===== src/rtl/multicycle_alu_controller_if.sv =====
`default_nettype none
// ============================================================================
//  Module      : multicycle_alu_controller_if
//  Description : Bundle between the multicycle controller and the RV32I
//                datapath: instruction fields and the ALU zero flag in,
//                ALU opcode, enables and mux selects out.
//  Revision    : 1.0 - initial release
// ============================================================================
interface multicycle_alu_controller_if;
  logic [6:0] Opcode;
  logic [2:0] Func3;
  logic       Func7b5;
  logic       ZeroFlag;
  logic [2:0] AluOpcode;
  logic       PCWrite;
  logic       AdrSrc;
  logic       MemWrite;
  logic       IRWrite;
  logic       RegWrite;
  logic [1:0] ResultSrc;
  logic [1:0] AluSrcA;
  logic [1:0] AluSrcB;
  logic [2:0] ImmSrc;
  logic       Illegal;

  // Controller side
  modport master (
    input  Opcode, Func3, Func7b5, ZeroFlag,
    output AluOpcode, PCWrite, AdrSrc, MemWrite, IRWrite, RegWrite,
           ResultSrc, AluSrcA, AluSrcB, ImmSrc, Illegal
  );

  // Datapath side
  modport slave (
    output Opcode, Func3, Func7b5, ZeroFlag,
    input  AluOpcode, PCWrite, AdrSrc, MemWrite, IRWrite, RegWrite,
           ResultSrc, AluSrcA, AluSrcB, ImmSrc, Illegal
  );
endinterface
`default_nettype wire


===== src/rtl/multicycle_alu_controller.sv =====
`default_nettype none
// ============================================================================
//  Module      : multicycle_alu_controller
//  Description : Multicycle RV32I control FSM. One state per clock; all
//                outputs are decoded combinationally from the current state
//                and the instruction fields / ALU zero flag.
//  Revision    : 1.0 - initial release
// ============================================================================
module multicycle_alu_controller #(
  parameter logic [3:0] RESET_STATE = 4'd0
) (
  input  wire logic                   clk,
  input  wire logic                   rst_n,
  multicycle_alu_controller_if.master bus
);

  localparam logic [6:0] c_OP_R    = 7'b0110011;
  localparam logic [6:0] c_OP_I    = 7'b0010011;
  localparam logic [6:0] c_OP_LW   = 7'b0000011;
  localparam logic [6:0] c_OP_SW   = 7'b0100011;
  localparam logic [6:0] c_OP_BR   = 7'b1100011;
  localparam logic [6:0] c_OP_JAL  = 7'b1101111;
  localparam logic [6:0] c_OP_JALR = 7'b1100111;
  localparam logic [6:0] c_OP_LUI  = 7'b0110111;

  localparam logic [2:0] c_ALU_ADD  = 3'b000;
  localparam logic [2:0] c_ALU_SUB  = 3'b001;
  localparam logic [2:0] c_ALU_AND  = 3'b010;
  localparam logic [2:0] c_ALU_OR   = 3'b011;
  localparam logic [2:0] c_ALU_SLTU = 3'b100;
  localparam logic [2:0] c_ALU_SLT  = 3'b101;
  localparam logic [2:0] c_ALU_XOR  = 3'b110;

  typedef enum logic [3:0] {
    S_FETCH    = 4'd0,
    S_DECODE   = 4'd1,
    S_MEMADR   = 4'd2,
    S_MEMREAD  = 4'd3,
    S_MEMWB    = 4'd4,
    S_MEMWRITE = 4'd5,
    S_EXECR    = 4'd6,
    S_EXECI    = 4'd7,
    S_ALUWB    = 4'd8,
    S_BRANCH   = 4'd9,
    S_JAL      = 4'd10,
    S_JALR1    = 4'd11,
    S_JALR2    = 4'd12,
    S_LUI      = 4'd13
  } state_t;

  state_t r_state;
  state_t w_cur;

  logic [2:0] w_aluop;
  logic       w_pcwrite;
  logic       w_adrsrc;
  logic       w_memwrite;
  logic       w_irwrite;
  logic       w_regwrite;
  logic [1:0] w_resultsrc;
  logic [1:0] w_alusrca;
  logic [1:0] w_alusrcb;
  logic [2:0] w_immsrc;
  logic       w_illegal;

  // Func3-based ALU operation; SUB only for R-type with Func7b5 set,
  // shift encodings (001/101) decode as ADD.
  function automatic logic [2:0] f_alu_decode(input logic [2:0] f3,
                                              input logic       f7b5,
                                              input logic       is_r);
    case (f3)
      3'b000:  f_alu_decode = (is_r && f7b5) ? c_ALU_SUB : c_ALU_ADD;
      3'b010:  f_alu_decode = c_ALU_SLT;
      3'b011:  f_alu_decode = c_ALU_SLTU;
      3'b100:  f_alu_decode = c_ALU_XOR;
      3'b110:  f_alu_decode = c_ALU_OR;
      3'b111:  f_alu_decode = c_ALU_AND;
      default: f_alu_decode = c_ALU_ADD;
    endcase
  endfunction

  // State register with async clear; next state chosen per current state
  always_ff @(posedge clk or negedge rst_n) begin
    if (!rst_n) begin
      r_state <= state_t'(RESET_STATE);
    end else begin
      case (r_state)
        S_FETCH:  r_state <= S_DECODE;
        S_DECODE: begin
          case (bus.Opcode)
            c_OP_LW,
            c_OP_SW:   r_state <= S_MEMADR;
            c_OP_R:    r_state <= S_EXECR;
            c_OP_I:    r_state <= S_EXECI;
            c_OP_BR:   r_state <= S_BRANCH;
            c_OP_JAL:  r_state <= S_JAL;
            c_OP_JALR: r_state <= S_JALR1;
            c_OP_LUI:  r_state <= S_LUI;
            default:   r_state <= S_FETCH;
          endcase
        end
        S_MEMADR:   r_state <= (bus.Opcode == c_OP_SW) ? S_MEMWRITE : S_MEMREAD;
        S_MEMREAD:  r_state <= S_MEMWB;
        S_EXECR,
        S_EXECI,
        S_JAL,
        S_JALR2:    r_state <= S_ALUWB;
        S_JALR1:    r_state <= S_JALR2;
        default:    r_state <= S_FETCH;
      endcase
    end
  end

  // While reset is held the selects must show their FETCH values
  assign w_cur = rst_n ? r_state : S_FETCH;

  // Immediate format depends only on the opcode, in every state
  always_comb begin
    case (bus.Opcode)
      c_OP_SW:  w_immsrc = 3'b001;
      c_OP_BR:  w_immsrc = 3'b010;
      c_OP_JAL: w_immsrc = 3'b011;
      c_OP_LUI: w_immsrc = 3'b100;
      default:  w_immsrc = 3'b000;
    endcase
  end

  // Per-state control word; anything not listed stays at 0 / ADD
  always_comb begin
    w_aluop     = c_ALU_ADD;
    w_pcwrite   = 1'b0;
    w_adrsrc    = 1'b0;
    w_memwrite  = 1'b0;
    w_irwrite   = 1'b0;
    w_regwrite  = 1'b0;
    w_resultsrc = 2'b00;
    w_alusrca   = 2'b00;
    w_alusrcb   = 2'b00;
    w_illegal   = 1'b0;
    case (w_cur)
      S_FETCH: begin
        w_irwrite   = 1'b1;
        w_pcwrite   = 1'b1;
        w_alusrcb   = 2'b10;
        w_resultsrc = 2'b10;
      end
      S_DECODE: begin
        w_alusrca = 2'b01;
        w_alusrcb = 2'b01;
        case (bus.Opcode)
          c_OP_R, c_OP_I, c_OP_LW, c_OP_SW, c_OP_BR,
          c_OP_JAL, c_OP_JALR, c_OP_LUI: w_illegal = 1'b0;
          default:                       w_illegal = 1'b1;
        endcase
      end
      S_MEMADR: begin
        w_alusrca = 2'b10;
        w_alusrcb = 2'b01;
      end
      S_MEMREAD: w_adrsrc = 1'b1;
      S_MEMWB: begin
        w_resultsrc = 2'b01;
        w_regwrite  = 1'b1;
      end
      S_MEMWRITE: begin
        w_adrsrc   = 1'b1;
        w_memwrite = 1'b1;
      end
      S_EXECR: begin
        w_alusrca = 2'b10;
        w_aluop   = f_alu_decode(bus.Func3, bus.Func7b5, 1'b1);
      end
      S_EXECI: begin
        w_alusrca = 2'b10;
        w_alusrcb = 2'b01;
        w_aluop   = f_alu_decode(bus.Func3, bus.Func7b5, 1'b0);
      end
      S_ALUWB: w_regwrite = 1'b1;
      S_BRANCH: begin
        w_alusrca = 2'b10;
        case (bus.Func3)
          3'b000: begin w_aluop = c_ALU_SUB; w_pcwrite =  bus.ZeroFlag; end
          3'b001: begin w_aluop = c_ALU_SUB; w_pcwrite = ~bus.ZeroFlag; end
          3'b100: begin w_aluop = c_ALU_SLT; w_pcwrite = ~bus.ZeroFlag; end
          3'b101: begin w_aluop = c_ALU_SLT; w_pcwrite =  bus.ZeroFlag; end
          default: w_pcwrite = 1'b0;
        endcase
      end
      S_JAL, S_JALR2: begin
        w_alusrca = 2'b01;
        w_alusrcb = 2'b10;
        w_pcwrite = 1'b1;
      end
      S_JALR1: begin
        w_alusrca = 2'b10;
        w_alusrcb = 2'b01;
      end
      S_LUI: begin
        w_resultsrc = 2'b11;
        w_regwrite  = 1'b1;
      end
      default: w_aluop = c_ALU_ADD;
    endcase
  end

  // Write enables are gated by reset so nothing writes while it is asserted
  assign bus.AluOpcode = w_aluop;
  assign bus.PCWrite   = w_pcwrite  & rst_n;
  assign bus.AdrSrc    = w_adrsrc;
  assign bus.MemWrite  = w_memwrite & rst_n;
  assign bus.IRWrite   = w_irwrite  & rst_n;
  assign bus.RegWrite  = w_regwrite & rst_n;
  assign bus.ResultSrc = w_resultsrc;
  assign bus.AluSrcA   = w_alusrca;
  assign bus.AluSrcB   = w_alusrcb;
  assign bus.ImmSrc    = w_immsrc;
  assign bus.Illegal   = w_illegal  & rst_n;

endmodule
`default_nettype wire


===== src/flat_wrapper.sv =====
// flat-port wrapper written by rule: the top's interface ports become plain ports
module multicycle_alu_controller_flat 
#(
  parameter logic [3:0] RESET_STATE = 4'd0
)
  (clk, rst_n, bus_Opcode, bus_Func3, bus_Func7b5, bus_ZeroFlag, bus_AluOpcode, bus_PCWrite, bus_AdrSrc, bus_MemWrite, bus_IRWrite, bus_RegWrite, bus_ResultSrc, bus_AluSrcA, bus_AluSrcB, bus_ImmSrc, bus_Illegal);
  multicycle_alu_controller_if bus_i ();
  input  wire logic clk;
  input  wire logic rst_n;
  input wire logic [$bits(bus_i.Opcode)-1:0] bus_Opcode;
  input wire logic [$bits(bus_i.Func3)-1:0] bus_Func3;
  input wire logic [$bits(bus_i.Func7b5)-1:0] bus_Func7b5;
  input wire logic [$bits(bus_i.ZeroFlag)-1:0] bus_ZeroFlag;
  output wire logic [$bits(bus_i.AluOpcode)-1:0] bus_AluOpcode;
  output wire logic [$bits(bus_i.PCWrite)-1:0] bus_PCWrite;
  output wire logic [$bits(bus_i.AdrSrc)-1:0] bus_AdrSrc;
  output wire logic [$bits(bus_i.MemWrite)-1:0] bus_MemWrite;
  output wire logic [$bits(bus_i.IRWrite)-1:0] bus_IRWrite;
  output wire logic [$bits(bus_i.RegWrite)-1:0] bus_RegWrite;
  output wire logic [$bits(bus_i.ResultSrc)-1:0] bus_ResultSrc;
  output wire logic [$bits(bus_i.AluSrcA)-1:0] bus_AluSrcA;
  output wire logic [$bits(bus_i.AluSrcB)-1:0] bus_AluSrcB;
  output wire logic [$bits(bus_i.ImmSrc)-1:0] bus_ImmSrc;
  output wire logic [$bits(bus_i.Illegal)-1:0] bus_Illegal;
  assign bus_i.Opcode = bus_Opcode;
  assign bus_i.Func3 = bus_Func3;
  assign bus_i.Func7b5 = bus_Func7b5;
  assign bus_i.ZeroFlag = bus_ZeroFlag;
  assign bus_AluOpcode = bus_i.AluOpcode;
  assign bus_PCWrite = bus_i.PCWrite;
  assign bus_AdrSrc = bus_i.AdrSrc;
  assign bus_MemWrite = bus_i.MemWrite;
  assign bus_IRWrite = bus_i.IRWrite;
  assign bus_RegWrite = bus_i.RegWrite;
  assign bus_ResultSrc = bus_i.ResultSrc;
  assign bus_AluSrcA = bus_i.AluSrcA;
  assign bus_AluSrcB = bus_i.AluSrcB;
  assign bus_ImmSrc = bus_i.ImmSrc;
  assign bus_Illegal = bus_i.Illegal;
  multicycle_alu_controller #(.RESET_STATE(RESET_STATE)) u_core (.clk(clk), .rst_n(rst_n), .bus(bus_i));
endmodule

===== config.mk =====
export PLATFORM = ihp-sg13g2
export DESIGN_NAME = multicycle_alu_controller_flat
export DESIGN_NICKNAME = d
export VERILOG_FILES = /design/src/rtl/multicycle_alu_controller_if.sv /design/src/rtl/multicycle_alu_controller.sv /design/src/flat_wrapper.sv
export SDC_FILE = /design/constraint.sdc
export NUM_CORES = 1
export LEC_CHECK = 0
export BUFFER_PORTS_ARGS = -buffer_cell sg13g2_buf_2
export CAP_MARGIN = 20
export CORE_AREA = 22 22 85 88
export DETAILED_ROUTE_END_ITERATION = 8
export DIE_AREA = 0 0 107 110
export PLACE_DENSITY = 0.64
export SKIP_LAST_GASP = 1
export SLEW_MARGIN = 20
export SYNTH_ARGS = -nofsm -noshare
export SYNTH_HDL_FRONTEND = slang
export SYNTH_SLANG_ARGS = --single-unit

===== constraint.sdc =====
create_clock -name clk -period 0.9 [get_ports clk]
set_input_delay 0.09 -clock clk [delete_from_list [all_inputs] [get_ports clk]]
set_output_delay 0.09 -clock clk [all_outputs]
set_load 0.005 [all_outputs]

; ---- After elaboration in Yosys (flattened, before gate mapping)
; Cells that the tools add are included.
[totals]
regBits = 4
latchBits = 0
ram_bits = 0
rom_bits = 0
input_bits = 14
output_inout_bits = 18
memories = 0
[classes]
addsub = 0
n_mul = 0
div = 0
magnitude_cmp = 0
n_eq_ne = 36
shift = 0
mux = 21
bitwise_logic = 6
n_reduce_logical = 16
[op_table]
columns = operator, count
row1 = $eq 4x4->1 const B, 9
row2 = $pmux 4 s7, 1
row3 = $eq 4x3->1 const B, 6
row4 = $pmux 4 s6, 1
row5 = $eq 7x6->1 const B, 3
row6 = $eq 7x7->1 const B, 3
row7 = $pmux 3 s6, 1
row8 = $eq 4x2->1 const B, 4
row9 = $pmux 3 s5, 1
row10 = $eq 3x3->1 const B, 4
row11 = $pmux 3 s4, 1
row12 = $reduce_or 2->1, 6
row13 = $pmux 3 s3, 1
row14 = $reduce_or 3->1, 3
row15 = $eq 4x1->1 const B, 2
row16 = $logic_not 4->1, 2
row17 = $pmux 2 s2, 2
row18 = $reduce_or 4->1, 2
row19 = $reduce_or 8->1, 1
row20 = $eq 7x2->1 const B, 1
row21 = $eq 7x5->1 const B, 1
row22 = $mux 1, 7
row23 = $eq 3x2->1 const B, 2
row24 = $pmux 2 s3, 1
row25 = 9 further kinds, 14

; ---- Logic depth before layout (Yosys ltp)
[logic_depth]
ltp_word = 5
ltp_mapped = 5

; ---- Least setup slack after synthesis
; Ideal clock, no wire load.
[synth_path]
path_type = register -> output
startpoint = reg u_core.r_state[2]
endpoint = out bus_PCWrite
arrival_ns = 0.728
path_slack_ns = 0.082
stages_incl_launch_ff = 6
path_buffers = 1
path_cell_list = dfrbpq_1 > buf_16 > nand3b_1 > nor3_2 > and2_1 > a21o_1
[synth_via]
elab_chain_len = 5
elab_cells_between_ends = 8
classes_between = eq/ne: 3 / mux: 2 / bitwise: 1 / reduce/logical: 2
[synth_rtl]
columns = element, line
row1 = from (decl), multicycle_alu_controller.sv:51  ; state_t r_state;
row2 = from (signal assigned), multicycle_alu_controller.sv:85  ; r_state <= state_t'(RESET_STATE);
row3 = from (signal assigned), multicycle_alu_controller.sv:102  ; S_MEMADR: r_state <= (bus.Opcode == c_OP_SW) ? S_MEMWRITE : S_MEMREAD;
row4 = $mux 4 (*), multicycle_alu_controller.sv:115  ; assign w_cur = rst_n ? r_state : S_FETCH;
row5 = $eq 4x4->1 / $logic_not 4->1 (equally long branches), multicycle_alu_controller.sv:140  ; case (w_cur)
row6 = $reduce_or 3->1 (no source line), n/a
row7 = $pmux 1 s2 (*), multicycle_alu_controller.sv:140
row8 = $and 1x1->1 (*), multicycle_alu_controller.sv:208  ; assign bus.PCWrite = w_pcwrite & rst_n;
row9 = to (decl), flat_wrapper.sv:15  ; output wire logic [$bits(bus_i.PCWrite)-1:0] bus_PCWrite;
; Every way passes the cells marked *; elsewhere a longest branch is shown, timed or not.

; ---- Worst setup path after layout
[layout_path]
startpoint = reg u_core.r_state[2]
endpoint = out bus_Illegal
[layout_via]
elab_chain_len = 4
[layout_rtl]
columns = element, line
row1 = $mux 4, multicycle_alu_controller.sv:115
row2 = $eq 4x1->1, multicycle_alu_controller.sv:140
row3 = $mux 1, multicycle_alu_controller.sv:140
row4 = $and 1x1->1, multicycle_alu_controller.sv:217  ; assign bus.Illegal = w_illegal & rst_n;
row5 = to (decl), flat_wrapper.sv:24  ; output wire logic [$bits(bus_i.Illegal)-1:0] bus_Illegal;
; Every way passes these cells.

==> flow_results.org <==
** Synthesis
- Cell area after synthesis :: 1260 um^2
- Fraction of synthesized cell area taken by the top area cell type :: 15.5%
- Cell taking the most area after synthesis :: dfrbpq_1
- FF+latch count, synth :: 4
- Syn Inst Count :: 108
- Warnings, synthesis :: 1
- Synthesized netlist net count :: 122
- Sequential elements use 15.5% of the synthesized area.
- In the post-synthesis netlist, the biggest area contributors are dfrbpq_1 15%, o21ai_1 7.9%, nor2_1 6.9%.
- Number of distinct library cell variants in the gate-level netlist after synthesis :: 32
- Each instance of the synthesized netlist takes up on average 11.7 um^2.

** Floorplan
- The die covers 11800 um^2.
- The total area inside the core boundary comes to 4040 um^2.
- # rows :: 17
- In this run the count of I/O pins placed on the die edge is 32.
- Initial core utilization :: 31.3%
- From bottom edge to top edge, the die measures 110 um.
- The die is 107 um wide.
- Well Taps :: 0

** Worst setup path
- The worst setup path is launched from a flop.
- Of all nets on the critical path, the largest fanout is 5.
- The worst setup path is captured at a primary output.
- The critical path is of the flop to primary output type.
- Counting cells, the worst reg-to-reg path comes to 6.
- For the worst setup path, the data arrival time is 0.96 ns.
- Required time worst endpoint :: 0.81 ns

** Placement
- In this run the tool buffered the top-level ports with 31 buffer cells.
- The placed instances occupy a cell area of 1610 um^2.
- HPWL after detailed placement :: 2870 um
- The congestion estimate from routability-driven global placement came to 0.549.
- Including well taps, the total number of placed cells is 153.

** Detailed routing
- Detailed-routed wire length on Metal3 :: 1650 um
- Detailed Route WL :: 3920 um
- Remaining routing DRC violations :: 0
- For this block, wires on Metal2 add up to 2110 um.
- The first routing iteration left 66 violations.
- Antenna viol nets, final :: 0
- Dividing the detail-routed wire length by the instance count gives 22.5 um.
- The pre-antenna-repair detailed-routing pass consisted of 4 iterations.
- Via-per-instance ratio :: 5.73
- Routed Metal4 length :: 153 um
- Total vias in the final route :: 997

** Timing
- Worst Max-Slew Pin Slew :: 0.163 ns
- Counting I/O delays and the setup requirement, the final critical path takes 1.05 ns.
- Measured against its own limit, the worst slew margin works out to 93.5%.
- For the final routed database, the setup TNS stands at -1.29 ns.
- Number of pins with negative max-slew slack in the final report :: 0
- The number of max-fanout violations in the final report was 0.
- Clock skew on the completed layout was measured at 0.00768 ns.
- The final hold violation count was 0.
- Final critical-path share of the clock period :: 117%
- Final setup violating endpoints :: 19
- Based on the critical path, the design can be clocked at up to 948 MHz.
- Setup repair after global routing could not meet its margin everywhere.
- Across all setup checks in the final design, the least slack found is -0.155 ns.

** Pwr
- Net switching is 37.2% of the power.
- Part of the power in combinational logic :: 68.1%
- In this run, flip-flops and latches consume 23.8% of the power.
- Power per unit of standard cell area :: 725 nW/um^2
- The clock network accounts for 8.1% of the total power.
- Internal power comes to 0.910 mW.
- The analysis attributes to net switching a power of 0.538 mW.
- Leak pwr :: 140 nW
- Max IR drop VDD :: 4.95 mV

** Run status
- Status :: finished, violations left
- Failing checks :: negative setup slack

** Global routing
- In the global route stage, overall resource usage came out at 4.56%.
- Entering global routing, the biggest net connects 9 pins.
- The first global-routing pass estimated 5870 um of wire.
- Number of global-route vias before repair :: 948
- The initial antenna violation count came to 0.
- Total overflow reported by the global router :: 0

** Finish
- From synthesis to final layout, the design area changed by 58.0%.
- Nets :: 190
- Most flops, register :: u_core.r_state
- Cells fill 49.4% of the core in the end.
- Post-Layout Cell Count :: 174
- The register with the most flip-flops in the layout has 4 of them.
- Of the cells placed in the final design, the portion with a size suffix greater than 1 is 42.5%.
- Biggest regs :: u_core.r_state x4
- Antenna fix cells :: 0
- Summing all non-filler instances in the final layout gives an area of 2000 um^2.

** Worst hold path
- Along the worst hold path, the cell count comes to 5.
- Class of the tightest hold or removal check :: input port to flop

** Clock tree
- Clock buffer count from CTS :: 3
- Count of clock tree sinks :: 4
- The tree is rooted in a buf_2.
- The clock passes through at most 2 buffers.
- Number of levels the H-tree was split into :: 1
- The later pin in the worst-skew pair is clocked with a latency of 0.15 ns.
- In this run, post-CTS hold repair placed 0 buffers.
- Clock transition at the registers of the reported paths :: 0.03 ns
- CTS tree :: done

** Flow run
- Max-cap violations :: 0
==> final timing paths <==
kind	start	endpoint	slack, ns
max reg2reg	u_core.r_state[2]$_DFF_PN0_	u_core.r_state[0]$_DFF_PN0_	-0.05
min reg2reg	u_core.r_state[0]$_DFF_PN0_	u_core.r_state[2]$_DFF_PN0_	0.46
max	u_core.r_state[2]$_DFF_PN0_	bus_Illegal	-0.15
min	bus_Opcode[4]	u_core.r_state[2]$_DFF_PN0_	0.24
min in group asynchronous	rst_n	u_core.r_state[1]$_DFF_PN0_	0.30
max in group asynchronous	rst_n	u_core.r_state[2]$_DFF_PN0_	0.57
==> final cells by class <==
type | instances | area [um^2]
clock buffers | 3 | 27.2
fillers | 257 | 2040
inverters | 6 | 47.2
multi-input cells | 92 | 1020
flip-flops and latches | 4 | 203
repair buffers | 69 | 704
==> per-layer routing <==
| layer | part of all wire, % | GRT usage [%] | vias up |
|---|---|---|---|
| Metal5 | 0 | 0 | - |
| Metal4 | 3.9 | 0 | 0 |
| Metal3 | 42 | 6.21 | 36 |
| Metal2 | 54 | 12.8 | 450 |
| Metal1 | - | - | 511 |
==> layout by cell type (no fill, tap or decap), drive strengths merged <==
| master | synthesis | layout |
|---|---|---|
| or4 | 1 | 1 |
| nor4 | 6 | 6 |
| a21oi | 9 | 9 |
| nand3 | 5 | 5 |
| nand2b | 10 | 10 |
| nand3b | 3 | 3 |
| nor3 | 7 | 7 |
| o21ai | 11 | 11 |
| xor2 | 3 | 3 |
| xnor2 | 2 | 2 |
| a21o | 1 | 1 |
| buf | 6 | 72 |
| inv | 6 | 6 |
| and4 | 1 | 1 |
| or3 | 1 | 1 |
| nor2 | 12 | 12 |
| nand2 | 7 | 7 |
| and3 | 1 | 1 |
| or2 | 2 | 2 |
| nor2b | 4 | 4 |
| mux2 | 3 | 3 |
| a22oi | 1 | 1 |
| and2 | 2 | 2 |
| dfrbpq | 4 | 4 |
==> synthesized netlist by cell type <==
library cell / n
nor2_1: 12
o21ai_1: 11
a21oi_1: 9
nand2b_1: 9
inv_1: 6
nand2_1: 6
nand3_1: 5
nor3_1: 5
nor4_1: 5
dfrbpq_1: 4
nor2b_1: 4
mux2_1: 3
nand3b_1: 3
xor2_1: 3
and2_1: 2
buf_2: 2
buf_4: 2
nor3_2: 2
xnor2_1: 2
a21o_1: 1
a22oi_1: 1
and3_1: 1
and4_1: 1
buf_1: 1
buf_16: 1
nand2_2: 1
nand2b_2: 1
nor4_2: 1
or2_1: 1
or2_2: 1
or3_1: 1
or4_1: 1
==> critical path: stages (launching register included) <==
cell and delay (ns):
dfrbpq_2 0.20, nand2b_1 0.14, nor3_2 0.14, buf_1 0.10, and4_1 0.15, buf_2 0.08
==> cell families (layout without fill, tap and decap cells) <==
group	after synthesis	count (layout)	synth area share, %
and+or+nand+nor	62	62	47.8
AOI/OAI and AO/OA	22	22	16.2
xor gates and xnor gates	5	5	5.74
buffers and inverters	12	78	10.5
DFF	4	4	15.5
muxes	3	3	4.30
==> what timing repair did <==
item,4_1_cts,5_1_grt
pin swaps,9,8
hold endpoints to repair,0,0
setup endpoints to repair,16,19
resized for setup,32,11
setup buffers,11,9
==> power groups by stage <==
stage / clock network [mW] / registers [mW] / logic, mW
after global placement: 0 / 0.331 / 0.677
after global routing: 0.135 / 0.350 / 1.06
final: 0.117 / 0.345 / 0.986
after floorplan: 0 / 0.320 / 0.419
after detailed placement: 0 / 0.334 / 0.688
after CTS: 0.120 / 0.345 / 0.876
==> through the flow <==
| step | hold slack (ns) | setup slack, ns | power [mW] |
|---|---|---|---|
| floorplan | 0.187 | 0.0825 | 0.739 |
| finish | 0.237 | -0.155 | 1.45 |
| CTS | 0.232 | -0.114 | 1.34 |
| detailed placement | 0.381 | -0.0167 | 1.02 |
| global route | 0.266 | -0.225 | 1.55 |
| global placement | 0.383 | 0.00802 | 1.01 |
Power figures use the tool's default switching activity.
